**src/rtl/esc_pkg.sv**
```systemverilog
// Shared types and byte constants for the key-to-escape-sequence encoder.
// ESC_ENTER_CRLF_EN adds the LF state so ENTER emits CR LF instead of CR.
package esc_pkg;

  typedef enum logic [2:0] {
    KeyChar      = 3'd0,
    KeyLeft      = 3'd1,
    KeyRight     = 3'd2,
    KeyDelete    = 3'd3,
    KeySpace     = 3'd4,
    KeyBackspace = 3'd5,
    KeyEnter     = 3'd6,
    KeyRsvd      = 3'd7
  } key_code_e;

  typedef enum logic [2:0] {
    StIdle,
    StEsc,
    StCsi,
    StParam,
    StFinal,
`ifdef ESC_ENTER_CRLF_EN
    StSingle,
    StLf
`else
    StSingle
`endif
  } state_e;

  localparam logic [7:0] ESC_B = 8'h1B;
  localparam logic [7:0] CSI_B = 8'h5B;
  localparam logic [7:0] CUR_R = 8'h43;
  localparam logic [7:0] CUR_L = 8'h44;
  localparam logic [7:0] DEL_P = 8'h33;
  localparam logic [7:0] DEL_T = 8'h7E;
  localparam logic [7:0] CR    = 8'h0D;
  localparam logic [7:0] LF    = 8'h0A;
  localparam logic [7:0] SP    = 8'h20;

  function automatic logic is_printable(input logic [7:0] c);
    return (c >= 8'h20) && (c <= 8'h7E);
  endfunction

endpackage

```
**src/rtl/esc_seq_rom.sv**
```systemverilog
// Byte-selection table: maps (state, latched key, latched char) to the byte sent in that state.
// ESC_ENTER_CRLF_EN enables the LF entry.
module esc_seq_rom
  import esc_pkg::*;
#(
  parameter logic [7:0] BS_CODE = 8'h08
) (
  input  state_e      state_i,
  input  key_code_e   key_i,
  input  logic [7:0]  char_i,
  output logic [7:0]  byte_o
);

  always_comb begin
    byte_o = 8'h00;
    case (state_i)
      StEsc:   byte_o = ESC_B;
      StCsi:   byte_o = CSI_B;
      StParam: byte_o = DEL_P;
      StFinal: begin
        case (key_i)
          KeyLeft:  byte_o = CUR_L;
          KeyRight: byte_o = CUR_R;
          default:  byte_o = DEL_T;
        endcase
      end
      StSingle: begin
        case (key_i)
          KeySpace:     byte_o = SP;
          KeyBackspace: byte_o = BS_CODE;
          KeyEnter:     byte_o = CR;
          default:      byte_o = char_i;
        endcase
      end
`ifdef ESC_ENTER_CRLF_EN
      StLf:    byte_o = LF;
`endif
      default: byte_o = 8'h00;
    endcase
  end

endmodule

```
**src/rtl/esc_seq_encoder.sv**
```systemverilog
// Converts key events into terminal byte sequences (VT cursor/delete escapes or single bytes).
// ESC_ENTER_CRLF_EN makes ENTER emit CR LF.
module esc_seq_encoder
  import esc_pkg::*;
#(
  parameter logic [7:0] BS_CODE = 8'h08
) (
  input  logic       clk,
  input  logic       rst,
  input  logic       key_valid,
  input  logic [2:0] key_code,
  input  logic [7:0] key_char,
  output logic       key_ready,
  output logic [7:0] tx_data,
  output logic       tx_valid,
  input  logic       tx_ready,
  output logic       err
);

  state_e     state_q, state_d;
  key_code_e  key_q, key_d;
  logic [7:0] char_q, char_d;
  logic [7:0] tx_data_q, rom_byte;
  logic       tx_valid_q;
  logic       err_q, err_d;

  assign key_ready = (state_q == StIdle);
  assign tx_data   = tx_data_q;
  assign tx_valid  = tx_valid_q;
  assign err       = err_q;

  always_comb begin
    state_d = state_q;
    key_d   = key_q;
    char_d  = char_q;
    err_d   = 1'b0;
    case (state_q)
      StIdle: begin
        if (key_valid) begin
          key_d  = key_code_e'(key_code);
          char_d = key_char;
          case (key_code_e'(key_code))
            KeyLeft, KeyRight, KeyDelete:    state_d = StEsc;
            KeySpace, KeyBackspace, KeyEnter: state_d = StSingle;
            KeyChar: begin
              if (is_printable(key_char)) state_d = StSingle;
              else                        err_d   = 1'b1;
            end
            default: err_d = 1'b1;
          endcase
        end
      end
      StEsc:   if (tx_ready) state_d = StCsi;
      StCsi:   if (tx_ready) state_d = (key_q == KeyDelete) ? StParam : StFinal;
      StParam: if (tx_ready) state_d = StFinal;
      StFinal: if (tx_ready) state_d = StIdle;
`ifdef ESC_ENTER_CRLF_EN
      StSingle: if (tx_ready) state_d = (key_q == KeyEnter) ? StLf : StIdle;
      StLf:     if (tx_ready) state_d = StIdle;
`else
      StSingle: if (tx_ready) state_d = StIdle;
`endif
      default: state_d = StIdle;
    endcase
  end

  // Look up the byte for the state being entered so tx_data can be registered with
  // the state, giving the first byte on the cycle after acceptance.
  esc_seq_rom #(
    .BS_CODE (BS_CODE)
  ) u_rom (
    .state_i (state_d),
    .key_i   (key_d),
    .char_i  (char_d),
    .byte_o  (rom_byte)
  );

  always_ff @(posedge clk or posedge rst) begin
    if (rst) begin
      state_q    <= StIdle;
      key_q      <= KeyChar;
      char_q     <= 8'h00;
      tx_data_q  <= 8'h00;
      tx_valid_q <= 1'b0;
      err_q      <= 1'b0;
    end else begin
      state_q    <= state_d;
      key_q      <= key_d;
      char_q     <= char_d;
      tx_data_q  <= rom_byte;
      tx_valid_q <= (state_d != StIdle);
      err_q      <= err_d;
    end
  end

endmodule

```
**config.mk**
```make
export PLATFORM = asap7
export DESIGN_NAME = esc_seq_encoder
export DESIGN_NICKNAME = d
export VERILOG_FILES = /design/src/rtl/esc_pkg.sv /design/src/rtl/esc_seq_rom.sv /design/src/rtl/esc_seq_encoder.sv
export SDC_FILE = /design/constraint.sdc
export NUM_CORES = 1
export LEC_CHECK = 0
export BUFFER_PORTS_ARGS = -buffer_cell BUFx2_ASAP7_75t_R
export CAP_MARGIN = 0
export CORE_UTILIZATION = 60
export CORNER = BC
export CTS_CLUSTER_SIZE = 24
export DETAILED_ROUTE_END_ITERATION = 7
export PLACE_DENSITY = 0.91
export SETUP_SLACK_MARGIN = 30.0
export SLEW_MARGIN = 10
export SYNTH_ARGS = -nofsm -noshare
export SYNTH_HDL_FRONTEND = slang
export SYNTH_SLANG_ARGS = --single-unit
```
**constraint.sdc**
```tcl
# times in ps, capacitances in fF
create_clock -name clk -period 420 [get_ports clk]
set_input_delay 42 -clock clk [delete_from_list [all_inputs] [get_ports clk]]
set_output_delay 42 -clock clk [all_outputs]
set_load 2 [all_outputs]
```
Yosys cells after proc, flatten, opt, wreduce, memory -nomap -nowiden
Cells that the tools add are included.
Storage, ports and cells
  logic and storage cells: 58
  output and inout port bits: 11
  input port bits: 15
  flip-flop bits (word level): 24
Cells by class
  equal/unequal tests: 22
  reduce and logical (&&, ||, !) cells: 8
  multiplexer cells: 20
  magnitude comparators: 2
Operators with widths (count)
  8-bit one-hot mux with 5 select lines: 1
  3-bit == test (second input constant): 10
  3-bit 2-to-1 mux: 9
  3-bit by 2-bit == test with 1-bit output (second input constant): 8
  8-bit one-hot mux with 3 select lines: 1
  8-bit 2-to-1 mux: 2
  3-bit one-hot mux with 5 select lines: 1
  3-bit by 1-bit == test with 1-bit output (second input constant): 4
  6-bit one-hot mux with 2 select lines: 1
  3-bit one-hot mux with 3 select lines: 1
  8-bit by 6-bit greater-or-equal comparator with 1-bit output (second input constant): 1
  8-bit by 7-bit <= comparator with 1-bit output (second input constant): 1
  3-bit zero test: 2
  3-bit OR reduction: 2
  6-bit OR reduction: 1
  1-bit 2-to-1 mux: 3
  3-bit nonzero test: 1
  1-bit one-hot mux with 2 select lines: 1
  2-bit OR reduction: 1
  1-bit logical AND: 1

Depth between registers and ports, before layout
Gate-level depths: netlist of run 1.
  depth in word-level cells: 8
  gate-level depth with buffers: 8
  mapped depth without buffers: 7

Hierarchy
Synthesis of run 1 repeated with hierarchy kept, for this count alone.
Unflattened totals
  cell total of the unflattened synthesis: 137
  area, all modules: 19.027 um^2
Modules (own cells, without submodules)
  esc_seq_encoder: cells an instance 99, seq. area each 9.098 um^2, area each 15.207 um^2, instances 1
  esc_seq_rom: cells an instance 38, seq. area each 0.000 um^2, area each 3.820 um^2, instances 1

Least setup slack after synthesis of run 1
No wires, ideal clock.
  path kind: register to register
  from: register state_q[2]
  to: register tx_data_q[3], in the netlist tx_data[3]
  setup time: 5.7 ps
  path buffers: 1
  data required time: 414.3 ps
  slack: 200.2 ps
  period minus slack after synthesis: 219.8 ps
  cell stages (with the launch flop): 8
  arrival: 214.1 ps
  path through: DFFASRHQNx1 -> AND4x1 -> BUFx4f -> OA211x2 -> AOI221x1 -> INVx4 -> OA211x2 -> AO221x2
On the way
  longest elaborated chain between the ends: 6
  elaborated cells on any way between the ends: 30
  classes of those cells: eq/ne: 15; mux: 13; reduce/logical: 2
Ends and longest elaborated chain
  start: declaration: RTL line esc_seq_encoder.sv:20  | state_e state_q, state_d;
  start signal: assignment: RTL line esc_seq_encoder.sv:80  | state_q <= StIdle;
  start signal: assignment: RTL line esc_seq_encoder.sv:87  | state_q <= state_d;
  3-bit 2-to-1 mux: RTL line esc_seq_encoder.sv:46  | if (is_printable(key_char)) state_d = StSingle;
  3-bit one-hot mux with 3 select lines: RTL line esc_seq_encoder.sv:42  | case (key_code_e'(key_code))
  3-bit 2-to-1 mux: RTL line esc_seq_encoder.sv:39  | if (key_valid) begin
  3-bit one-hot mux with 5 select lines *: RTL line esc_seq_encoder.sv:37  | case (state_q)
  net state_d[2]: RTL line esc_seq_encoder.sv:20
  3-bit == test, or another cell as far along: RTL line esc_seq_rom.sv:16  | case (state_i)
  8-bit one-hot mux with 5 select lines *: RTL line esc_seq_rom.sv:16
  net rom_byte[3]: RTL line esc_seq_encoder.sv:23  | logic [7:0] tx_data_q, rom_byte;
  end signal: assignment: RTL line esc_seq_encoder.sv:90  | tx_data_q <= rom_byte;
  end: declaration: RTL line esc_seq_encoder.sv:23
The timed path passes the listed nets; every way through them passes the cells marked *.

Worst setup path in the final report of run 1
  from: register state_q[0]
  to: register tx_data_q[3], in the netlist tx_data[3]
The elaborated chain is that of the path after synthesis.

==> results of run 1 <==
## cells in the mapped netlist, drive strengths merged, types with 2 or more instances
master / n / area share
AND4: 7 / 0.036
OA211: 3 / 0.018
OR2: 2 / 0.0089
OA21: 8 / 0.042
AOI211: 3 / 0.027
AO21: 9 / 0.040
INV: 24 / 0.056
NAND2: 8 / 0.036
AOI21: 2 / 0.012
BUF: 4 / 0.018
OR3: 5 / 0.022
AO32: 3 / 0.018
AO221: 3 / 0.023
NOR2: 13 / 0.058
AND3: 7 / 0.031
DFFASRHQN: 24 / 0.46
AND2: 8 / 0.036
## report_power, final
part	switching [µW]	total, µW	internal [µW]
clock network	25.2	45.7	20.5
logic	148	278	129
registers	26.0	167	141
total	199	490	291
## sequential cells by signal, summed over array words and instances (netlist names)
register	cells
err	1
tx_data	8
state_q	3
char_q	8
key_q	3
tx_valid	1
## worst max-delay path: stages, from the launching register on
cell and delay, ps:
DFFASRHQNx1 59, AND4x1 27, BUFx3 33, OA21x2 24, OA21x2 17, NOR2x1 17
INVx2 21, OA21x2 23, AO221x2 24
## through the flow
stage / hold WS (ps) / util / cell area, µm² / power (µW) / setup WS (ps)
5_1_grt: 17.8 / 0.776 / 23.8 / 508 / 147
3_3_place_gp: 47.0 / 0.763 / 23.4 / 439 / 171
4_1_cts: 18.9 / 0.776 / 23.8 / 490 / 160
6_report: 19.3 / 0.776 / 23.8 / 490 / 160
3_5_place_dp: 48.1 / 0.763 / 23.4 / 446 / 165
2_1_floorplan: 45.2 / - / 20.6 / 402 / 200
## worst max path at each step
| stage | start | endpoint | slack [ps] |
|---|---|---|---|
| after floorplan | state_q[2] | tx_data[3] | 200 |
| after global placement | state_q[2] | tx_data[3] | 171 |
| after detailed placement | state_q[0] | tx_data[3] | 165 |
| after CTS | state_q[0] | tx_data[3] | 160 |
| after global routing | state_q[0] | tx_data[3] | 147 |
| final | state_q[0] | tx_data[3] | 160 |
## cell families (layout without fill, tap and decap cells)
| logic type | count (synthesis) | count (layout) |
|---|---|---|
| AO/OA/AOI/OAI | 35 | 35 |
| XOR/XNOR | 1 | 1 |
| buffers and inverters | 28 | 54 |
| flip-flops | 24 | 24 |
| other | 1 | 24 |
| AND/OR/NAND/NOR | 52 | 52 |
## per-layer routing
metal	vias to the layer above	global-route usage
M7	-	0
M6	0	0
M5	0	0.0258
M4	18	0.0245
M3	98	0.174
M2	766	0.161
M1	553	-
## cell type report
class,instances,share of cell area
Inverter,24,0.0467
Clock buffer,4,0.0166
Timing Repair Buffer,26,0.0804
Tap cell,40,0.0491
Tie cell,24,0.0442
Multi-Input combinational cell,88,0.380
Sequential cell,24,0.383
==> reports/results.txt, run 1 <==
R2r setup slk: 160 ps
Crit Reg-Reg Startpoint: state_q[0]
Setup tns final: 0 ps
WL M2: 117 µm
CP Launch Type: register
Synth cell types: 30
Post-synthesis xor/xnor area fraction: 0.00817
Fillers: 154
Period minus WS final: 260 ps
Endpoints failing setup: 0
DR top layer: M5
Max transition margin: 0.552
Layout area overhead: 21.0%
CTS tree: done
Detailed Place HPWL: 291 µm
Adder-cell share of the synthesized area: 0
# resized after CTS: 0
Cts hold-fix bufs: 0
Simple-Gate Fraction of Synth Area: 0.241
Port Buffer Count: 25
Final period util: 0.620
Worst-margin pin slew: 143 ps
Critical path data required time: 443 ps
GR Overflow Total: 0
M4 WL: 38 µm
Clock latency on the worst-skew pair: 36 ps
N_diodes: 0
Inserted Clock Buffers: 3
Drt pass-1 iters: 3
Compound-Gate Fraction of Synth Area: 0.210
Status: finished clean
Hold crit path type: input pin to register
Synth Warn #: 1
M3 wire length: 187 µm
Max Clock Skew: 3.52 ps
Via count: 1435
Core area: 30.6 µm²
Vias per cell: 6.24
Vias in the first global route: 1389
Power Dens Cells: 20700 mW/mm²
Critical path endpoint category: register
Final ANT Viol Nets: 0
Critical setup path kind: register to register
Ys flop type: DFFASRHQNx1
Fin. Hold Viols: 0
Sequential-to-total area share from yosys stat: 0.464
Commonest non-fill, non-tap cells in the layout: 28 x BUFx2, 24 x DFFASRHQNx1, 24 x TIEHIx1
Cell area after synthesis: 19.6 µm²
Num rows: 20
RSZ-0062 raised after global routing: no
Mapped Cells: 141
Die W: 7.72 µm
FMAX: 3.84 GHz
Asr flop ratio synth: 1.00
Hold Path Cell Cnt: 2
Commonest non-fill, non-tap cell in the layout: BUFx2
Syn Area/Cell: 0.139 µm²
First-pass GRT wire length: 615 µm
H-tree level count: 1
FF-to-FF End: tx_data[3]
Total Routing Usage GR: 0.0792
Multi-input logic area: 9.03 µm²
Largest net degree at the start of global routing: 30
Register bit total from synthesis: 24
Drc violations: 0
Clk root buf: BUFx2
Max_cap viols: 0
Final slew viol count: 0
Crit path DAT: 284 ps
Avg WL per Cell: 1.56 µm
NumNets Final: 206
Top-level port count: 26
Worst Hold Launch: key_char[7]
CP Max Fanout: 29
Worst VDD drop: 11800 µV
Maximum root-to-sink buffer count: 2
Main combinational cell family by area after synthesis: simple AND/OR/NAND/NOR gates
Die area: 59.6 µm²
Fraction of layout cells with a size suffix above 1: 0.295
Starting Density: 0.641
Reg2Reg Depth: 8
Fin cells: 230
TritonCTS Sinks: 24
Inst Count DP: 226
WHS Endpoint: char_q[7]
Post-CTS setup buffer count: 0
FF+latch area: 9.10 µm²
Static Leak: 0.0107 µW
Total length of routed wires: 358 µm
Clock transition at path regs: 29 ps
Die Span Y: 7.72 µm
GPL Wtd Cong: 0.502
Initial DRC count: 38
No activity file was read; power rests on OpenSTA's default activity.
==> run 2: changes to the inputs <==
--- a/config.mk
+++ b/config.mk
@@ -7,11 +7,11 @@
 export LEC_CHECK = 0
 export BUFFER_PORTS_ARGS = -buffer_cell BUFx2_ASAP7_75t_R
 export CAP_MARGIN = 0
-export CORE_UTILIZATION = 60
+export CORE_UTILIZATION = 56
 export CORNER = BC
 export CTS_CLUSTER_SIZE = 24
 export DETAILED_ROUTE_END_ITERATION = 7
-export PLACE_DENSITY = 0.91
+export PLACE_DENSITY = 0.87
 export SETUP_SLACK_MARGIN = 30.0
 export SLEW_MARGIN = 10
 export SYNTH_ARGS = -nofsm -noshare
==> constraint.sdc (replaced) <==
# times in ps, capacitances in fF
create_clock -name clk -period 269 [get_ports clk]
set_input_delay 26.9 -clock clk [delete_from_list [all_inputs] [get_ports clk]]
set_output_delay 26.9 -clock clk [all_outputs]
set_load 2 [all_outputs]
==> reports/results.txt, run 2 (same netlist as run 1, synthesis figures left out) <==
Period minus WS final: 237 ps
CP Max Fanout: 27
Crit path largest cell delay: 55 ps
Worst-margin pin slew: 139 ps
Fin cells: 239
Final slew viol count: 0
Total length of routed wires: 369 µm
Cts hold-fix bufs: 0
M3 wire length: 194 µm
Layout area overhead: 24.5%
CTS tree: done
Max transition margin: 0.566
Core area: 33.4 µm²
Clock latency on the worst-skew pair: 37 ps
Commonest non-fill, non-tap cells in the layout: 28 x BUFx2, 24 x DFFASRHQNx1, 24 x TIEHIx1
Power Dens Cells: 32100 mW/mm²
Largest net degree at the start of global routing: 28
Drt pass-1 iters: 3
Num rows: 21
Port Buffer Count: 25
DR top layer: M5
Clock transition at path regs: 31 ps
Die area: 62.7 µm²
Vias in the first global route: 1325
Vias per cell: 6.06
Sequential fraction of design power: 0.328
CP Launch Type: register
Maximum root-to-sink buffer count: 2
Drc violations: 0
Final Util: 0.732
Comb pwr share: 0.598
Worst hold slack: 2.14 ps
N_diodes: 0
Sw frac: 0.406
Critical path data required time: 305 ps
Critical path endpoint category: register
First-pass GRT wire length: 587 µm
Die Span Y: 7.92 µm
Die W: 7.92 µm
TritonCTS Sinks: 24
Crit-path slowest cell: DFFASRHQNx1
Avg WL per Cell: 1.54 µm
Top-level port count: 26
GPL Wtd Cong: 0.489
RSZ-0062 raised after global routing: no
Critical setup path kind: register to register
P_int: 466 µW
Inst Count DP: 228
FMAX: 4.21 GHz
Status: finished clean
NumNets Final: 213
H-tree level count: 1
M4 WL: 43 µm
Max_cap viols: 0
WL M2: 117 µm
CP cell instances: AND4x1, BUFx10, NAND2x1, OA21x2, INVx1, XNOR2x2, OA211x2, AO221x2
Fin. Hold Viols: 0
Detailed Place HPWL: 284 µm
Crit path DAT: 273 ps
Inserted Clock Buffers: 3
Worst VDD drop: 19500 µV
Setup tns final: 0 ps
Static Leak: 0.0114 µW
Commonest non-fill, non-tap cell in the layout: BUFx2
Via count: 1448
Initial DRC count: 35
Clk root buf: BUFx2
Endpoints failing setup: 0
WP buf/inv: 2
Family with the most delay on the worst path: compound AO/OA/AOI/OAI gates
Total Routing Usage GR: 0.0755
Proportion of power drawn by the clock network: 0.075
Final period util: 0.882
Hold crit path type: input pin to register
Final ANT Viol Nets: 0
Fraction of layout cells with a size suffix above 1: 0.320
Switch Pwr: 319 µW
GR Overflow Total: 0
Starting Density: 0.588
Max Clock Skew: 4.01 ps
Total Power Consumption: 785 µW
[run 2: changes by cell type in the layout (fill, tap and decap cells not counted), sizes merged]
cell | previous run | this run
BUF | 30 | 36
INV | 24 | 25
[run 2: power by group through the flow]
stage / logic [µW] / registers (µW) / clock network [µW]
floorplan: 367 / 260 / 0
global placement: 423 / 263 / 0
detailed placement: 431 / 265 / 0
CTS: 432 / 261 / 59.2
global route: 489 / 260 / 62.9
finish: 469 / 257 / 58.8
[run 2: final timing paths]
check | startpoint | to | slack [ps] | cells past startpoint
max | state_q[0] | tx_data[3] | 32 | 8
min | key_char[7] | char_q[7] | 2 | 2
max reg2reg | state_q[0] | tx_data[3] | 32 | 8
min reg2reg | char_q[0] | char_q[0] | 48 | 2
max in group asynchronous | rst | state_q[0] | 225 | 2
min in group asynchronous | rst | tx_data[7] | 20 | 2
[run 2: metrics by stage]
step / area (µm²) / setup WS [ps]
detailed placement: 23.5 / 31.0
global route: 24.4 / 28.8
finish: 24.4 / 31.7
floorplan: 20.6 / 49.2
CTS: 23.8 / 30.0
global placement: 23.5 / 36.6
[run 2: what timing repair did]
item / 4_1_cts / 5_1_grt
setup buffers: 0 / 7
endpoints found under the setup margin: 0 / 3
gates resized for setup: 0 / 1
[run 2: layout make-up]
type	instances	area, µm²
inverter	24	1.11
tap	42	1.22
timing repair buffer	33	2.64
multi-input combinational	88	9.03
clock inverter	1	0.0729
fill	178	8.94
sequential	24	9.10
clock buffer	3	0.219
tie	24	1.05
[run 2: per-layer routing]
layer / up-vias / GRT usage
M7: - / 0
M6: 0 / 0
M5: 0 / 0.0250
M4: 16 / 0.0234
M3: 114 / 0.165
M2: 751 / 0.155
M1: 567 / -
==> run 3: changes to the inputs <==
--- a/config.mk
+++ b/config.mk
@@ -7,7 +7,9 @@
 export LEC_CHECK = 0
 export BUFFER_PORTS_ARGS = -buffer_cell BUFx2_ASAP7_75t_R
 export CAP_MARGIN = 0
-export CORE_UTILIZATION = 56
+export CELL_PAD_IN_SITES_DETAIL_PLACEMENT = 0
+export CELL_PAD_IN_SITES_GLOBAL_PLACEMENT = 2
+export CORE_UTILIZATION = 37
 export CORNER = BC
 export CTS_CLUSTER_SIZE = 24
 export DETAILED_ROUTE_END_ITERATION = 7
==> reports/results.txt, run 3 (same netlist as run 1, synthesis figures left out) <==
Setup ws final: 38.5 ps
Avg WL per Cell: 1.46 µm
P_int: 451 µW
NumNets Final: 210
Num rows: 26
Vias in the first global route: 1268
Max Clock Skew: 3.14 ps
Clock transition at path regs: 31 ps
Hold Path Cell Cnt: 2
Power Dens Cells: 31200 mW/mm²
Final Util: 0.480
Starting Density: 0.386
Top-level port count: 26
Setup tns final: 0 ps
Commonest non-fill, non-tap cell in the layout: BUFx2
Proportion of power drawn by the clock network: 0.079
Critical path endpoint category: register
Die W: 9.28 µm
Sw frac: 0.408
Via count: 1402
FMAX: 4.34 GHz
Worst VDD drop: 5190 µV
Core area: 50.8 µm²
# resized after CTS: 0
N_diodes: 0
Reg2Reg Depth: 8
Critical path data required time: 304 ps
TritonCTS Sinks: 24
Initial DRC count: 20
Final slew viol count: 0
GR Overflow Total: 0
Fin. Hold Viols: 0
Drc violations: 0
Crit path largest cell delay: 50 ps
WHS Endpoint: char_q[4]
Endpoints failing setup: 0
Fraction of layout cells with a size suffix above 1: 0.309
Crit-path slowest cell: DFFASRHQNx1
Die Span Y: 9.28 µm
Total Routing Usage GR: 0.0522
R2r setup slk: 38 ps
Post-Place Worst Slack: 34.1 ps
FF-to-FF End: tx_data[3]
Layout area overhead: 24.3%
CTS tree: done
Port Buffer Count: 25
Max transition margin: 0.546
Drt pass-1 iters: 2
Die area: 86.2 µm²
Period minus WS final: 231 ps
Crit Reg-Reg Startpoint: state_q[1]
First-pass GRT wire length: 576 µm
Crit path DAT: 265 ps
Final period util: 0.857
Sequential fraction of design power: 0.331
CP cell instances: AND4x1, BUFx6f, NAND2x1, OA21x2, INVx1, XNOR2x2, OA211x2, AO221x2
Worst-margin pin slew: 145 ps
Clk root buf: BUFx2
Fillers: 265
H-tree level count: 1
Total length of routed wires: 359 µm
Static Leak: 0.0110 µW
Clock latency on the worst-skew pair: 36 ps
Detailed Place HPWL: 296 µm
CP Max Fanout: 24
Final ANT Viol Nets: 0
Vias per cell: 5.70
Maximum root-to-sink buffer count: 2
RSZ-0062 raised after global routing: no
Critical setup path kind: register to register
CP Launch Type: register
GPL Wtd Cong: 0.504
Largest net degree at the start of global routing: 25
Inserted Clock Buffers: 3
Status: finished clean
Max_cap viols: 0
Worst Hold Launch: key_char[4]
Comb pwr share: 0.591
Commonest non-fill, non-tap cells in the layout: 29 x BUFx2, 24 x DFFASRHQNx1, 24 x TIEHIx1
Switch Pwr: 311 µW
Hold crit path type: input pin to register
[run 3: cell types whose count changed in the layout (fill, tap and decap cells not counted)]
cell / previous run / this run
BUFx6f: 0 / 1
BUFx10: 1 / 0
BUFx3: 7 / 3
BUFx2: 28 / 29
[run 3: power by group through the flow]
| stage | Sequential (µW) | Combinational, µW | Clock [µW] |
|---|---|---|---|
| 6_report | 252 | 450 | 60.1 |
| 2_1_floorplan | 260 | 367 | 0 |
| 5_1_grt | 254 | 471 | 64.9 |
| 3_5_place_dp | 258 | 446 | 0 |
| 3_3_place_gp | 258 | 444 | 0 |
| 4_1_cts | 254 | 447 | 61.5 |
[run 3: how the worst max path moves through the flow]
stage / startpoint / end / slack (ps) / depth (start not counted)
floorplan: state_q[2] / tx_data[3] / 49 / 7
global placement: state_q[1] / tx_data[3] / 36 / 8
detailed placement: state_q[1] / tx_data[3] / 34 / 8
CTS: state_q[1] / tx_data[3] / 31 / 8
global route: state_q[1] / tx_data[3] / 35 / 7
finish: state_q[1] / tx_data[3] / 38 / 8
[run 3: what timing repair did]
item                       CTS  global route
setup buffers                0             1
setup endpoints to repair    0             4
hold buffers                 0             1
hold endpoints to repair     0             1
[run 3: critical path, delay by kind of cell (launching register included)]
kind	cells	cell delay (ps)
XOR/XNOR	1	25
buffers and inverters	2	37
AO/OA/AOI/OAI	3	67
flip-flops	1	50
AND/OR/NAND/NOR	2	47
[run 3: routing by layer]
layer	vias up	wire, µm	global-route usage
M1	561	-	-
M2	752	127	0.105
M4	20	33	0.0170
M5	0	17	0.0227
M3	69	181	0.109
M7	-	0	0
M6	0	0	0
[run 3: final cells by class]
type	count	area (µm²)	area share
clock buffer	3	0.219	0.00897
clock inverter	1	0.0729	0.00299
inverter	24	1.11	0.0454
multi-input combinational	88	9.03	0.370
sequential	24	9.10	0.373
tap	52	1.52	0.0622
tie	24	1.05	0.0430
timing repair buffer	30	2.30	0.0944
[run 3: per-stage QoR]
step	instances	hold slack (ps)	total power, µW	area, µm²
after global placement	240	45.2	702	23.9
after floorplan	164	30.1	627	20.6
after global routing	246	0.426	790	24.4
final	246	2.56	762	24.4
after CTS	244	0.902	762	24.2
after detailed placement	240	45.4	704	23.9
